File: config.mk
export PLATFORM = ihp-sg13g2
export DESIGN_NAME = node_port_ctrl_flat
export DESIGN_NICKNAME = d
export VERILOG_FILES = /design/src/rtl/interposer_pkg.sv /design/src/rtl/node_port_ctrl_if.sv /design/src/rtl/node_tx_fifo.sv /design/src/rtl/node_port_ctrl.sv /design/src/flat_wrapper.sv
export SDC_FILE = /design/constraint.sdc
export NUM_CORES = 1
export LEC_CHECK = 0
export ABC_CLOCK_PERIOD_IN_PS = 1600
export CAP_MARGIN = 10
export CORE_MARGIN = 25
export CORE_UTILIZATION = 40
export DETAILED_ROUTE_END_ITERATION = 10
export DONT_BUFFER_PORTS = 1
export GPL_TIMING_DRIVEN = 0
export SYNTH_ARGS = -nofsm -noshare
export SYNTH_HDL_FRONTEND = slang
export SYNTH_SLANG_ARGS = --single-unit
export TNS_END_PERCENT = 10
File: constraint.sdc
create_clock -name clk -period 1.6 [get_ports clk]
set_clock_uncertainty 0.15 [all_clocks]
set_input_delay 0.48 -clock clk [delete_from_list [all_inputs] [get_ports clk]]
set_output_delay 0.48 -clock clk [all_outputs]
set_load 0.01 [all_outputs]
File: src/rtl/interposer_pkg.sv
// Shared definitions for the interposer arbitration protocol: control bit
// positions, request field layout, link word format and node FSM states.
package interposer_pkg;

  localparam int CTL_TX = 2;
  localparam int CTL_RX = 1;
  localparam int CTL_BP = 0;

  localparam int DEST_W     = 3;
  localparam int DATA_W     = 32;
  localparam int REQ_ON_BIT = DEST_W;

  typedef struct packed {
    logic [DEST_W-1:0] src;
    logic [DATA_W-1:0] data;
  } link_word_t;

  typedef enum logic [1:0] {
    ST_IDLE = 2'd0,
    ST_REQ  = 2'd1,
    ST_SEND = 2'd2
  } port_state_t;

  // Saturating increment used by the optional statistics counters.
  function automatic logic [15:0] sat_inc16(input logic [15:0] v);
    return (v == 16'hFFFF) ? v : v + 16'd1;
  endfunction

endpackage

File: src/rtl/node_port_ctrl_if.sv
// Bundle of the node port's core, arbiter and link signals.
// Optional statistics outputs appear when NODE_PORT_STATS_EN is defined.
interface node_port_ctrl_if #(
  parameter int DEST_W = 3,
  parameter int DATA_W = 32
);
  logic                     tx_valid;
  logic                     tx_ready;
  logic [DEST_W-1:0]        tx_dest;
  logic [DATA_W-1:0]        tx_data;
  logic [DEST_W:0]          request_out;
  logic [2:0]               control_in;
  logic [DEST_W+DATA_W-1:0] link_in;
  logic                     link_in_valid;
  logic [DEST_W+DATA_W-1:0] link_out;
  logic                     link_out_valid;
  logic                     rx_valid;
  logic [DEST_W-1:0]        rx_src;
  logic [DATA_W-1:0]        rx_data;
  logic                     drop_self;
  logic                     starve;
  logic                     protocol_err;
`ifdef NODE_PORT_STATS_EN
  logic [15:0]              stat_sent;
  logic [15:0]              stat_recv;
  logic [15:0]              stat_bypass;
  logic [15:0]              stat_drop;
`endif

  // Core, arbiter and upstream link side.
  modport master (
`ifdef NODE_PORT_STATS_EN
    input  stat_sent, stat_recv, stat_bypass, stat_drop,
`endif
    output tx_valid, tx_dest, tx_data, control_in, link_in, link_in_valid,
    input  tx_ready, request_out, link_out, link_out_valid,
    input  rx_valid, rx_src, rx_data, drop_self, starve, protocol_err
  );

  // Node port controller side.
  modport slave (
`ifdef NODE_PORT_STATS_EN
    output stat_sent, stat_recv, stat_bypass, stat_drop,
`endif
    input  tx_valid, tx_dest, tx_data, control_in, link_in, link_in_valid,
    output tx_ready, request_out, link_out, link_out_valid,
    output rx_valid, rx_src, rx_data, drop_self, starve, protocol_err
  );
endinterface

File: src/rtl/node_tx_fifo.sv
// Outbound packet queue: synchronous FIFO with registered occupancy.
// The head entry is read asynchronously so the controller always sees it.
module node_tx_fifo #(
  parameter int WIDTH = 35,
  parameter int DEPTH = 4,
  localparam int PTR_W = $clog2(DEPTH)
) (
  input  logic             clk,
  input  logic             reset,
  input  logic             push,
  input  logic             pop,
  input  logic [WIDTH-1:0] din,
  output logic [WIDTH-1:0] dout,
  output logic             full,
  output logic             empty,
  output logic [PTR_W:0]   count
);
  logic [WIDTH-1:0] mem_reg [DEPTH];
  logic [PTR_W-1:0] wr_ptr_reg, rd_ptr_reg;
  logic [PTR_W:0]   count_reg;
  logic             do_push, do_pop;

  assign do_pop  = pop && (count_reg != '0);
  assign do_push = push && ((count_reg != (PTR_W+1)'(DEPTH)) || do_pop);

  // Storage write; contents need no reset since occupancy gates use.
  always_ff @(posedge clk) begin
    if (do_push) mem_reg[wr_ptr_reg] <= din;
  end

  // Pointer and occupancy bookkeeping.
  always_ff @(posedge clk) begin
    if (!reset) begin
      wr_ptr_reg <= '0;
      rd_ptr_reg <= '0;
      count_reg  <= '0;
    end else begin
      if (do_push) wr_ptr_reg <= wr_ptr_reg + 1'b1;
      if (do_pop)  rd_ptr_reg <= rd_ptr_reg + 1'b1;
      case ({do_push, do_pop})
        2'b10:   count_reg <= count_reg + 1'b1;
        2'b01:   count_reg <= count_reg - 1'b1;
        default: count_reg <= count_reg;
      endcase
    end
  end

  assign dout  = mem_reg[rd_ptr_reg];
  assign count = count_reg;
  assign full  = (count_reg == (PTR_W+1)'(DEPTH));
  assign empty = (count_reg == '0);
endmodule

File: src/rtl/node_port_ctrl.sv
// Node-side endpoint of the interposer arbitration protocol: queues core
// packets, requests the link, and transmits/receives/bypasses per arbiter
// control. Define NODE_PORT_STATS_EN to add saturating traffic counters.
module node_port_ctrl #(
  parameter int NODE_ID       = 0,
  parameter int NODE_COUNT    = 8,
  parameter int DEST_W        = 3,
  parameter int DATA_W        = 32,
  parameter int FIFO_DEPTH    = 4,
  parameter int STARVE_CYCLES = 64
) (
  input logic             clk,
  input logic             reset,
  node_port_ctrl_if.slave bus
);
  import interposer_pkg::*;

  localparam int LINK_W = DEST_W + DATA_W;
  localparam int CNT_W  = $clog2(FIFO_DEPTH) + 1;
  localparam int STV_W  = $clog2(STARVE_CYCLES + 1);
  localparam logic [DEST_W-1:0] SELF_ID = DEST_W'(NODE_ID % NODE_COUNT);

  port_state_t       state_reg, state_next;
  logic [LINK_W-1:0] head;
  logic [CNT_W-1:0]  occ;
  logic              full, empty, accept, push, pop;
  logic              ctl_multi, ctl_tx, ctl_rx, ctl_bp, grant, err;

  logic [LINK_W-1:0] link_out_reg;
  logic              link_out_valid_reg, rx_valid_reg, drop_reg;
  logic [DEST_W-1:0] rx_src_reg;
  logic [DATA_W-1:0] rx_data_reg;
  logic              starve_reg, perr_reg;
  logic [STV_W-1:0]  wait_reg;

  assign accept = bus.tx_valid && !full;
  assign push   = accept && (bus.tx_dest != SELF_ID);
  assign pop    = (state_reg == ST_SEND);

  node_tx_fifo #(.WIDTH(LINK_W), .DEPTH(FIFO_DEPTH)) u_fifo (
    .clk   (clk),
    .reset (reset),
    .push  (push),
    .pop   (pop),
    .din   ({bus.tx_dest, bus.tx_data}),
    .dout  (head),
    .full  (full),
    .empty (empty),
    .count (occ)
  );

  // Only a one-hot control word is a legal command.
  assign ctl_multi = (bus.control_in[CTL_TX] & bus.control_in[CTL_RX]) |
                     (bus.control_in[CTL_TX] & bus.control_in[CTL_BP]) |
                     (bus.control_in[CTL_RX] & bus.control_in[CTL_BP]);
  assign ctl_tx = bus.control_in[CTL_TX] && !ctl_multi;
  assign ctl_rx = bus.control_in[CTL_RX] && !ctl_multi;
  assign ctl_bp = bus.control_in[CTL_BP] && !ctl_multi;
  assign grant  = ctl_tx && (state_reg == ST_REQ);
  assign err    = ctl_multi || (ctl_tx && (state_reg != ST_REQ)) ||
                  (ctl_rx && (bus.link_in[LINK_W-1 -: DEST_W] == SELF_ID));

  // FSM state register.
  always_ff @(posedge clk) begin
    if (!reset) state_reg <= ST_IDLE;
    else        state_reg <= state_next;
  end

  // FSM next state: request while queued, send one packet per grant.
  always_comb begin
    state_next = state_reg;
    case (state_reg)
      ST_IDLE: if (!empty) state_next = ST_REQ;
      ST_REQ:  if (grant)  state_next = ST_SEND;
      ST_SEND: state_next = ((occ > CNT_W'(1)) || push) ? ST_REQ : ST_IDLE;
      default: state_next = ST_IDLE;
    endcase
  end

  // Link and delivery outputs, one cycle after the sampled control word.
  always_ff @(posedge clk) begin
    if (!reset) begin
      link_out_reg       <= '0;
      link_out_valid_reg <= 1'b0;
      rx_valid_reg       <= 1'b0;
      rx_src_reg         <= '0;
      rx_data_reg        <= '0;
      perr_reg           <= 1'b0;
    end else begin
      link_out_valid_reg <= 1'b0;
      rx_valid_reg       <= 1'b0;
      if (err) begin
        perr_reg <= 1'b1;
      end else if (grant) begin
        link_out_reg       <= {SELF_ID, head[DATA_W-1:0]};
        link_out_valid_reg <= 1'b1;
      end else if (ctl_rx && bus.link_in_valid) begin
        rx_valid_reg <= 1'b1;
        rx_src_reg   <= bus.link_in[LINK_W-1 -: DEST_W];
        rx_data_reg  <= bus.link_in[DATA_W-1:0];
      end else if (ctl_bp) begin
        link_out_reg       <= bus.link_in;
        link_out_valid_reg <= bus.link_in_valid;
      end
    end
  end

  // Self-addressed packets are discarded and flagged for one cycle.
  always_ff @(posedge clk) begin
    if (!reset) drop_reg <= 1'b0;
    else        drop_reg <= accept && (bus.tx_dest == SELF_ID);
  end

  // Starvation watchdog over ungranted request cycles.
  always_ff @(posedge clk) begin
    if (!reset) begin
      wait_reg   <= '0;
      starve_reg <= 1'b0;
    end else if (grant) begin
      wait_reg   <= '0;
      starve_reg <= 1'b0;
    end else if (state_reg == ST_REQ) begin
      if (wait_reg != STV_W'(STARVE_CYCLES)) wait_reg <= wait_reg + 1'b1;
      if (wait_reg >= STV_W'(STARVE_CYCLES - 1)) starve_reg <= 1'b1;
    end else begin
      wait_reg <= '0;
    end
  end

  assign bus.tx_ready       = !full;
  assign bus.request_out    = (state_reg == ST_REQ) ? {1'b1, head[LINK_W-1 -: DEST_W]} : '0;
  assign bus.link_out       = link_out_reg;
  assign bus.link_out_valid = link_out_valid_reg;
  assign bus.rx_valid       = rx_valid_reg;
  assign bus.rx_src         = rx_src_reg;
  assign bus.rx_data        = rx_data_reg;
  assign bus.drop_self      = drop_reg;
  assign bus.starve         = starve_reg;
  assign bus.protocol_err   = perr_reg;

`ifdef NODE_PORT_STATS_EN
  logic [15:0] sent_reg, recv_reg, bypass_reg, dropcnt_reg;

  // Saturating traffic counters.
  always_ff @(posedge clk) begin
    if (!reset) begin
      sent_reg    <= '0;
      recv_reg    <= '0;
      bypass_reg  <= '0;
      dropcnt_reg <= '0;
    end else begin
      if (state_reg == ST_SEND)        sent_reg    <= sat_inc16(sent_reg);
      if (rx_valid_reg)                recv_reg    <= sat_inc16(recv_reg);
      if (ctl_bp && bus.link_in_valid) bypass_reg  <= sat_inc16(bypass_reg);
      if (drop_reg)                    dropcnt_reg <= sat_inc16(dropcnt_reg);
    end
  end

  assign bus.stat_sent   = sent_reg;
  assign bus.stat_recv   = recv_reg;
  assign bus.stat_bypass = bypass_reg;
  assign bus.stat_drop   = dropcnt_reg;
`endif
endmodule

File: src/flat_wrapper.sv
// flat-port wrapper written by rule: the top's interface ports become plain ports
module node_port_ctrl_flat import interposer_pkg::*;
#(
  parameter int NODE_ID       = 0,
  parameter int NODE_COUNT    = 8,
  parameter int DEST_W        = 3,
  parameter int DATA_W        = 32,
  parameter int FIFO_DEPTH    = 4,
  parameter int STARVE_CYCLES = 64
)
  (clk, reset, bus_tx_valid, bus_tx_dest, bus_tx_data, bus_control_in, bus_link_in, bus_link_in_valid, bus_tx_ready, bus_request_out, bus_link_out, bus_link_out_valid, bus_rx_valid, bus_rx_src, bus_rx_data, bus_drop_self, bus_starve, bus_protocol_err);
  node_port_ctrl_if #(.DEST_W(DEST_W), .DATA_W(DATA_W)) bus_i ();
  input logic clk;
  input logic reset;
  input wire logic [$bits(bus_i.tx_valid)-1:0] bus_tx_valid;
  input wire logic [$bits(bus_i.tx_dest)-1:0] bus_tx_dest;
  input wire logic [$bits(bus_i.tx_data)-1:0] bus_tx_data;
  input wire logic [$bits(bus_i.control_in)-1:0] bus_control_in;
  input wire logic [$bits(bus_i.link_in)-1:0] bus_link_in;
  input wire logic [$bits(bus_i.link_in_valid)-1:0] bus_link_in_valid;
  output wire logic [$bits(bus_i.tx_ready)-1:0] bus_tx_ready;
  output wire logic [$bits(bus_i.request_out)-1:0] bus_request_out;
  output wire logic [$bits(bus_i.link_out)-1:0] bus_link_out;
  output wire logic [$bits(bus_i.link_out_valid)-1:0] bus_link_out_valid;
  output wire logic [$bits(bus_i.rx_valid)-1:0] bus_rx_valid;
  output wire logic [$bits(bus_i.rx_src)-1:0] bus_rx_src;
  output wire logic [$bits(bus_i.rx_data)-1:0] bus_rx_data;
  output wire logic [$bits(bus_i.drop_self)-1:0] bus_drop_self;
  output wire logic [$bits(bus_i.starve)-1:0] bus_starve;
  output wire logic [$bits(bus_i.protocol_err)-1:0] bus_protocol_err;
  assign bus_i.tx_valid = bus_tx_valid;
  assign bus_i.tx_dest = bus_tx_dest;
  assign bus_i.tx_data = bus_tx_data;
  assign bus_i.control_in = bus_control_in;
  assign bus_i.link_in = bus_link_in;
  assign bus_i.link_in_valid = bus_link_in_valid;
  assign bus_tx_ready = bus_i.tx_ready;
  assign bus_request_out = bus_i.request_out;
  assign bus_link_out = bus_i.link_out;
  assign bus_link_out_valid = bus_i.link_out_valid;
  assign bus_rx_valid = bus_i.rx_valid;
  assign bus_rx_src = bus_i.rx_src;
  assign bus_rx_data = bus_i.rx_data;
  assign bus_drop_self = bus_i.drop_self;
  assign bus_starve = bus_i.starve;
  assign bus_protocol_err = bus_i.protocol_err;
  node_port_ctrl #(.NODE_ID(NODE_ID), .NODE_COUNT(NODE_COUNT), .DEST_W(DEST_W), .DATA_W(DATA_W), .FIFO_DEPTH(FIFO_DEPTH), .STARVE_CYCLES(STARVE_CYCLES)) u_core (.clk(clk), .reset(reset), .bus(bus_i));
endmodule
==> results of run 1 <==
==> metrics by stage <==
step                      hold WS, ns  util (%)  setup WS [ns]  std cells
after detailed placement        0.159      45.3         -0.697       1156
after global routing            0.111      50.1        -0.0987       1212
after floorplan                 0.143         -         0.0612       1098
after CTS                       0.118      49.9         -0.101       1207
after global placement          0.158      44.4         -0.177       1098
final                           0.146      50.1       -0.00759       1212
==> what timing repair did <==
item	in CTS	in global routing
gates cloned	0	0
pin swaps	4	2
setup endpoints to repair	157	117
setup buffers	9	8
resized for setup	72	20
==> Yosys cell counts (all sizes together) <==
cell    count  area (um2)
nand2b     38         345
nor2b       8        72.6
nand3b      3        38.1
a21oi      46         417
mux4       35        1330
nor3        3        27.2
or2        33         299
tiehi       1        7.26
nor4        4        43.5
or4         1        14.5
a221oi      3        43.5
and3       33         419
o21ai      39         354
nand3      76         689
a21o        1        12.7
xor2        5        72.6
nor2       17         127
or3         2        25.4
xnor2       4        58.1
mux2      141        2560
dfrbpq    233       11400
and2        6        54.4
and4        2        29.0
buf        79        1260
nand2      46         334
nand4       1        10.9
inv         6        32.7
==> metal layers <==
metal / share of wire, % / GRT usage (%) / wire, um
Metal2: 52 / 16.9 / 21100
Metal3: 45 / 11.6 / 18600
Metal4: 2.9 / 0.220 / 1170
Metal5: 0.024 / 0 / 10
==> cell families (layout without fill, tap and decap cells) <==
family                    count (synthesis)  count (layout)  share of synthesized area (%)
AOI/OAI and AO/OA                        89              89                           4.12
DFF                                     233             233                           56.8
xor gates and xnor gates                  9               9                          0.650
and+or+nand+nor                         273             273                           12.6
buffers and inverters                    85             199                           6.45
muxes                                   176             176                           19.4
other                                     1             233                         0.0361
==> worst max-delay path, stage by stage (launching register included) <==
cell	delay [ns]
dfrbpq_1	0.17
buf_4	0.08
buf_8	0.08
a221oi_1	0.19
buf_2	0.16
buf_8	0.08
nand3_1	0.10
buf_8	0.11
buf_16	0.08
buf_16	0.08
buf_16	0.08
mux2_1	0.13
==> worst max-delay path by stage <==
stage,from,to,slack (ns),cells after the start
finish,u_core.u_fifo.count[2]$_SDFFE_PN0P_,u_core.u_fifo.mem_reg[1][17]$_DFFE_PP_,-0.008,11
global route,u_core.u_fifo.count[2]$_SDFFE_PN0P_,u_core.u_fifo.mem_reg[1][7]$_DFFE_PP_,-0.1,11
CTS,flop,bus_request_out[2],-0.10,5
global placement,flop,bus_request_out[2],-0.18,4
floorplan,flop,bus_request_out[0],0.06,4
detailed placement,bus_tx_dest[2],u_core.u_fifo.mem_reg[1][7]$_DFFE_PP_,-0.70,10
==> cells in the final DEF, fill, tap and decap left out, drive strengths merged, types with 2 or more instances in the layout <==
cell,netlist,final
nand3b,3,3
o21ai,39,39
a21oi,46,46
or3,2,2
mux2,141,141
dfrbpq,233,233
nand2,46,46
xor2,5,5
nor2b,8,8
a221oi,3,3
inv,6,7
tiehi,1,233
nor3,3,3
nand3,76,76
xnor2,4,4
buf,79,192
and2,6,6
mux4,35,35
nor4,4,4
and4,2,2
or2,33,33
nand2b,38,38
nor2,17,17
and3,33,33
==> where the power goes <==
part,internal (mW),switching (mW)
logic,0.976,0.498
registers,9.48,0.431
clock network,3.40,1.74
==> layout make-up <==
| type | instances | share of cell area (%) |
|---|---|---|
| buffer | 75 | 4.97 |
| timing repair buffer | 75 | 4.43 |
| clock inverter | 1 | 0.0222 |
| tie | 233 | 6.89 |
| multi-input combinational | 547 | 30.1 |
| sequential | 233 | 46.5 |
| clock buffer | 42 | 6.96 |
| inverter | 6 | 0.133 |
==> results.sh, run 1 <==
export IMPL_core_um2=49000
export IMPL_die_h_um=274
export IMPL_ys_ff_latch=233
export IMPL_power_total_mw=16.5
export IMPL_drv_cap=0
export IMPL_yosys_warnings=1
export IMPL_grt_start_max_net_pins=9
export IMPL_finish_net_count=1287
export IMPL_hold_viol_final=0
export IMPL_grt_pass1_wl_um=59700
export IMPL_cts_sinks=233
export IMPL_fillCellCount=2646
export IMPL_grt_usage_pct=7.04
export IMPL_port_buffer_count=0
export IMPL_cts_root_buf="buf_8"
export IMPL_synthCells=866
export IMPL_hold_class="in2reg"
export IMPL_gp_congestion=0.546
export IMPL_diodes=0
export IMPL_synth_distinct_cells=32
export IMPL_cp_start_kind="flop"
export IMPL_tightest_slew_ns=0.268
export IMPL_place_area_um2=22200
export IMPL_setup_tns_ns=-0.0482
export IMPL_power_per_cell_area_nw_per_um2=673
export IMPL_min_delay_start="bus_link_in[16]"
export IMPL_syn_avg_cell_area_um2=23.2
export IMPL_leakage_nw=1710
export IMPL_cp_max_fo=8
export IMPL_worst_slack_ns=-0.00759
export IMPL_grt_pass1_vias=7456
export IMPL_rsz0062_at_grt="yes"
export IMPL_ant_nets=0
export IMPL_dieArea_um2=75200
export IMPL_fp_dieW_um=274
export IMPL_vias=6993
export IMPL_clk_pin_slew_ns=0.03
export IMPL_stdcell_area_um2=24600
export IMPL_rr_startpoint="u_core.u_fifo.count[2]$_SDFFE_PN0P_"
export IMPL_rr_worst_depth=11
export IMPL_dpl_hpwl_um=32500
export IMPL_setup_viol=11
export IMPL_area_growth_syn_to_layout_pct=22.2
export IMPL_slew_headroom_pct=89.3
export IMPL_numCtsBuffers=39
export IMPL_drt_total_wl_um=40900
export IMPL_period_needed_ns=1.61
export IMPL_ctsHtreeMaxLevel=3
export IMPL_worstSetupPathType="reg2reg"
export IMPL_drt_pass1_iterations=5
export IMPL_cts_tree="built"
export IMPL_period_share_pct=100
export IMPL_worstPathArrival_ns=1.63
export IMPL_tapCellCount=0
export IMPL_clk_latency_ns=0.29
export IMPL_multi_input_area_um2=7390
export IMPL_violations="setup timing"
export IMPL_seq_area_frac_synth_pct=56.8
export IMPL_start_util_pct=41.0
export IMPL_cp_required_ns=1.62
export IMPL_grt_overflow=0
export IMPL_cts_hold_buf=0
export IMPL_reg2reg_slack_ns=-0.008
export IMPL_clk_path_buf_depth=3
export IMPL_ioPinCount=157
export IMPL_drv_fanout=0
export IMPL_antenna_found_initial=0
export IMPL_status="finished with violations"
export IMPL_fmax_ghz=0.622
export IMPL_syn_area_um2=20100
export IMPL_vdd_ir_drop_max_mv=7.80
export IMPL_rows=58
export IMPL_largest_reg_flops=140
export IMPL_viasPerCell=5.77
export IMPL_seqCellArea_um2=11400
export IMPL_holdPathStages=2
export IMPL_cp_end_kind="flop"
export IMPL_drt_iter0_drc=359
export IMPL_routedWlPerCell_um=33.7
export IMPL_remaining_drc_errors=0
export IMPL_regToRegEndpoint="u_core.u_fifo.mem_reg[1][17]$_DFFE_PP_"
export IMPL_drive_gt1_share_pct=10.1
export IMPL_whs_endpoint="u_core.bus.rx_data[16]$_SDFFE_PN0P_"
export IMPL_final_max_slew_viol_count=0
(Power assumes the default switching activity.)
==> run 2: changes to the inputs <==
- SKIP_CTS_REPAIR_TIMING: unset -> 1
==> results.sh, run 2 (synthesis results as in run 1) <==
export IMPL_ctsHtreeMaxLevel=3
export IMPL_clk_path_buf_depth=3
export IMPL_diodes=0
export IMPL_crit_slowest_cell="mux4_1"
export IMPL_gp_congestion=0.546
export IMPL_die_h_um=274
export IMPL_drt_iter0_drc=342
export IMPL_dpl_hpwl_um=32500
export IMPL_clk_latency_ns=0.29
export IMPL_antenna_found_initial=0
export IMPL_cp_max_fo=6
export IMPL_rsz0062_at_grt="yes"
export IMPL_rr_startpoint="u_core.u_fifo.count[2]$_SDFFE_PN0P_"
export IMPL_status="finished with violations"
export IMPL_fp_dieW_um=274
export IMPL_slew_headroom_pct=88.5
export IMPL_cts_root_buf="buf_8"
export IMPL_ioPinCount=157
export IMPL_period_needed_ns=1.66
export IMPL_cts_tree="built"
export IMPL_cp_start_kind="flop"
export IMPL_hold_viol_final=0
export IMPL_power_per_cell_area_nw_per_um2=675
export IMPL_crit_path_max_incr_delay_ns=0.19
export IMPL_grt_pass1_wl_um=58900
export IMPL_cp_common_cell="buf_16"
export IMPL_period_share_pct=104
export IMPL_grt_usage_pct=6.94
export IMPL_leakage_nw=1720
export IMPL_grt_pass1_vias=7388
export IMPL_final_max_slew_viol_count=0
export IMPL_setup_tns_ns=-0.129
export IMPL_setup_viol=3
export IMPL_drt_pass1_iterations=4
export IMPL_area_growth_syn_to_layout_pct=21.5
export IMPL_path_cells="buf_8 > buf_16 > buf_16 > mux4_1 > and2_2"
export IMPL_rows=58
export IMPL_worstPathArrival_ns=1.03
export IMPL_layout_commonest_cell="tiehi"
export IMPL_fillCellCount=2647
export IMPL_fmax_ghz=0.604
export IMPL_finish_net_count=1291
export IMPL_final_cell_mix="tiehi (233), dfrbpq_1 (229), mux2_1 (141)"
export IMPL_hold_class="in2reg"
export IMPL_vdd_ir_drop_max_mv=7.71
export IMPL_cp_required_ns=0.97
export IMPL_start_util_pct=41.0
export IMPL_cp_end_kind="primary output"
export IMPL_drive_gt1_share_pct=9.70
export IMPL_grt_overflow=0
export IMPL_port_buffer_count=0
export IMPL_largest_reg_flops=140
export IMPL_vias=6963
export IMPL_drv_cap=0
export IMPL_violations="setup timing"
export IMPL_stdcell_area_um2=24400
export IMPL_ant_nets=0
export IMPL_grt_start_max_net_pins=9
export IMPL_viasPerCell=5.73
export IMPL_worstSetupPathType="reg2out"
export IMPL_remaining_drc_errors=0
export IMPL_routedWlPerCell_um=33.3
export IMPL_dieArea_um2=75200
export IMPL_drv_fanout=0
export IMPL_numCtsBuffers=39
export IMPL_min_delay_start="bus_link_in[18]"
export IMPL_cts_sinks=233
export IMPL_clk_pin_slew_ns=0.02
export IMPL_tapCellCount=0
export IMPL_core_um2=49000
export IMPL_drt_total_wl_um=40400
export IMPL_tightest_slew_ns=0.289
export IMPL_place_area_um2=22200
export IMPL_worst_slack_ns=-0.0563
## run 2: changes by cell type in the layout (fill, tap and decap cells not counted)
cell,before,now
buf_1,78,87
buf_16,55,49
buf_2,27,21
buf_4,5,10
buf_8,27,29
dfrbpq_1,230,229
dfrbpq_2,3,4
## run 2: power breakdown
part | internal, mW | switching [mW]
sequential | 9.48 | 0.431
clock | 3.40 | 1.73
combinational | 0.948 | 0.486
total | 13.8 | 2.65
## run 2: path summary, 6_finish.rpt
check / to / slack, ns / depth (start not counted)
hold reg to reg: u_core.u_fifo.mem_reg[1][4]$_DFFE_PP_ / 0.16 / 1
setup / recovery: bus_request_out[2] / -0.06 / 5
hold / removal: u_core.bus.rx_data[18]$_SDFFE_PN0P_ / 0.15 / 2
setup reg to reg: u_core.u_fifo.mem_reg[0][25]$_DFFE_PP_ / 0.08 / 7
## run 2: per-layer routing
metal | vias up | wire length, um | GRT usage [%]
Metal1 | 3774 | - | -
Metal4 | 0 | 1540 | 0.220
Metal2 | 3074 | 20300 | 16.5
Metal3 | 115 | 18600 | 11.5
Metal5 | - | 0 | 0
## run 2: area by class of cell
| type | count | area [um2] | share of cell area (%) |
|---|---|---|---|
| Multi-Input combinational cell | 547 | 7390 | 30.3 |
| Sequential cell | 233 | 11400 | 46.8 |
| Clock inverter | 1 | 5.44 | 0.0223 |
| Buffer | 76 | 1270 | 5.22 |
| Clock buffer | 42 | 1710 | 7.00 |
| Inverter | 6 | 32.7 | 0.134 |
| Timing Repair Buffer | 78 | 891 | 3.65 |
| Tie cell | 233 | 1690 | 6.93 |
## run 2: worst max-delay path, delay by kind of cell, from the launching register on
family	cells	cell delay, ns
buffers and inverters	3	0.22
muxes	1	0.19
DFF	1	0.18
and+or+nand+nor	1	0.13
## run 2: per-stage QoR
stage                     instances  setup slack (ns)  hold slack [ns]  utilization (%)  power, mW
after floorplan                1098            0.0612            0.143                -       11.0
after global placement         1098            -0.177            0.158             44.4       11.3
after detailed placement       1156            -0.697            0.159             45.3       11.4
after CTS                      1199            -0.744            0.118             48.8       16.5
after global routing           1216            -0.142            0.111             49.8       17.0
final                          1216           -0.0563            0.147             49.8       16.5
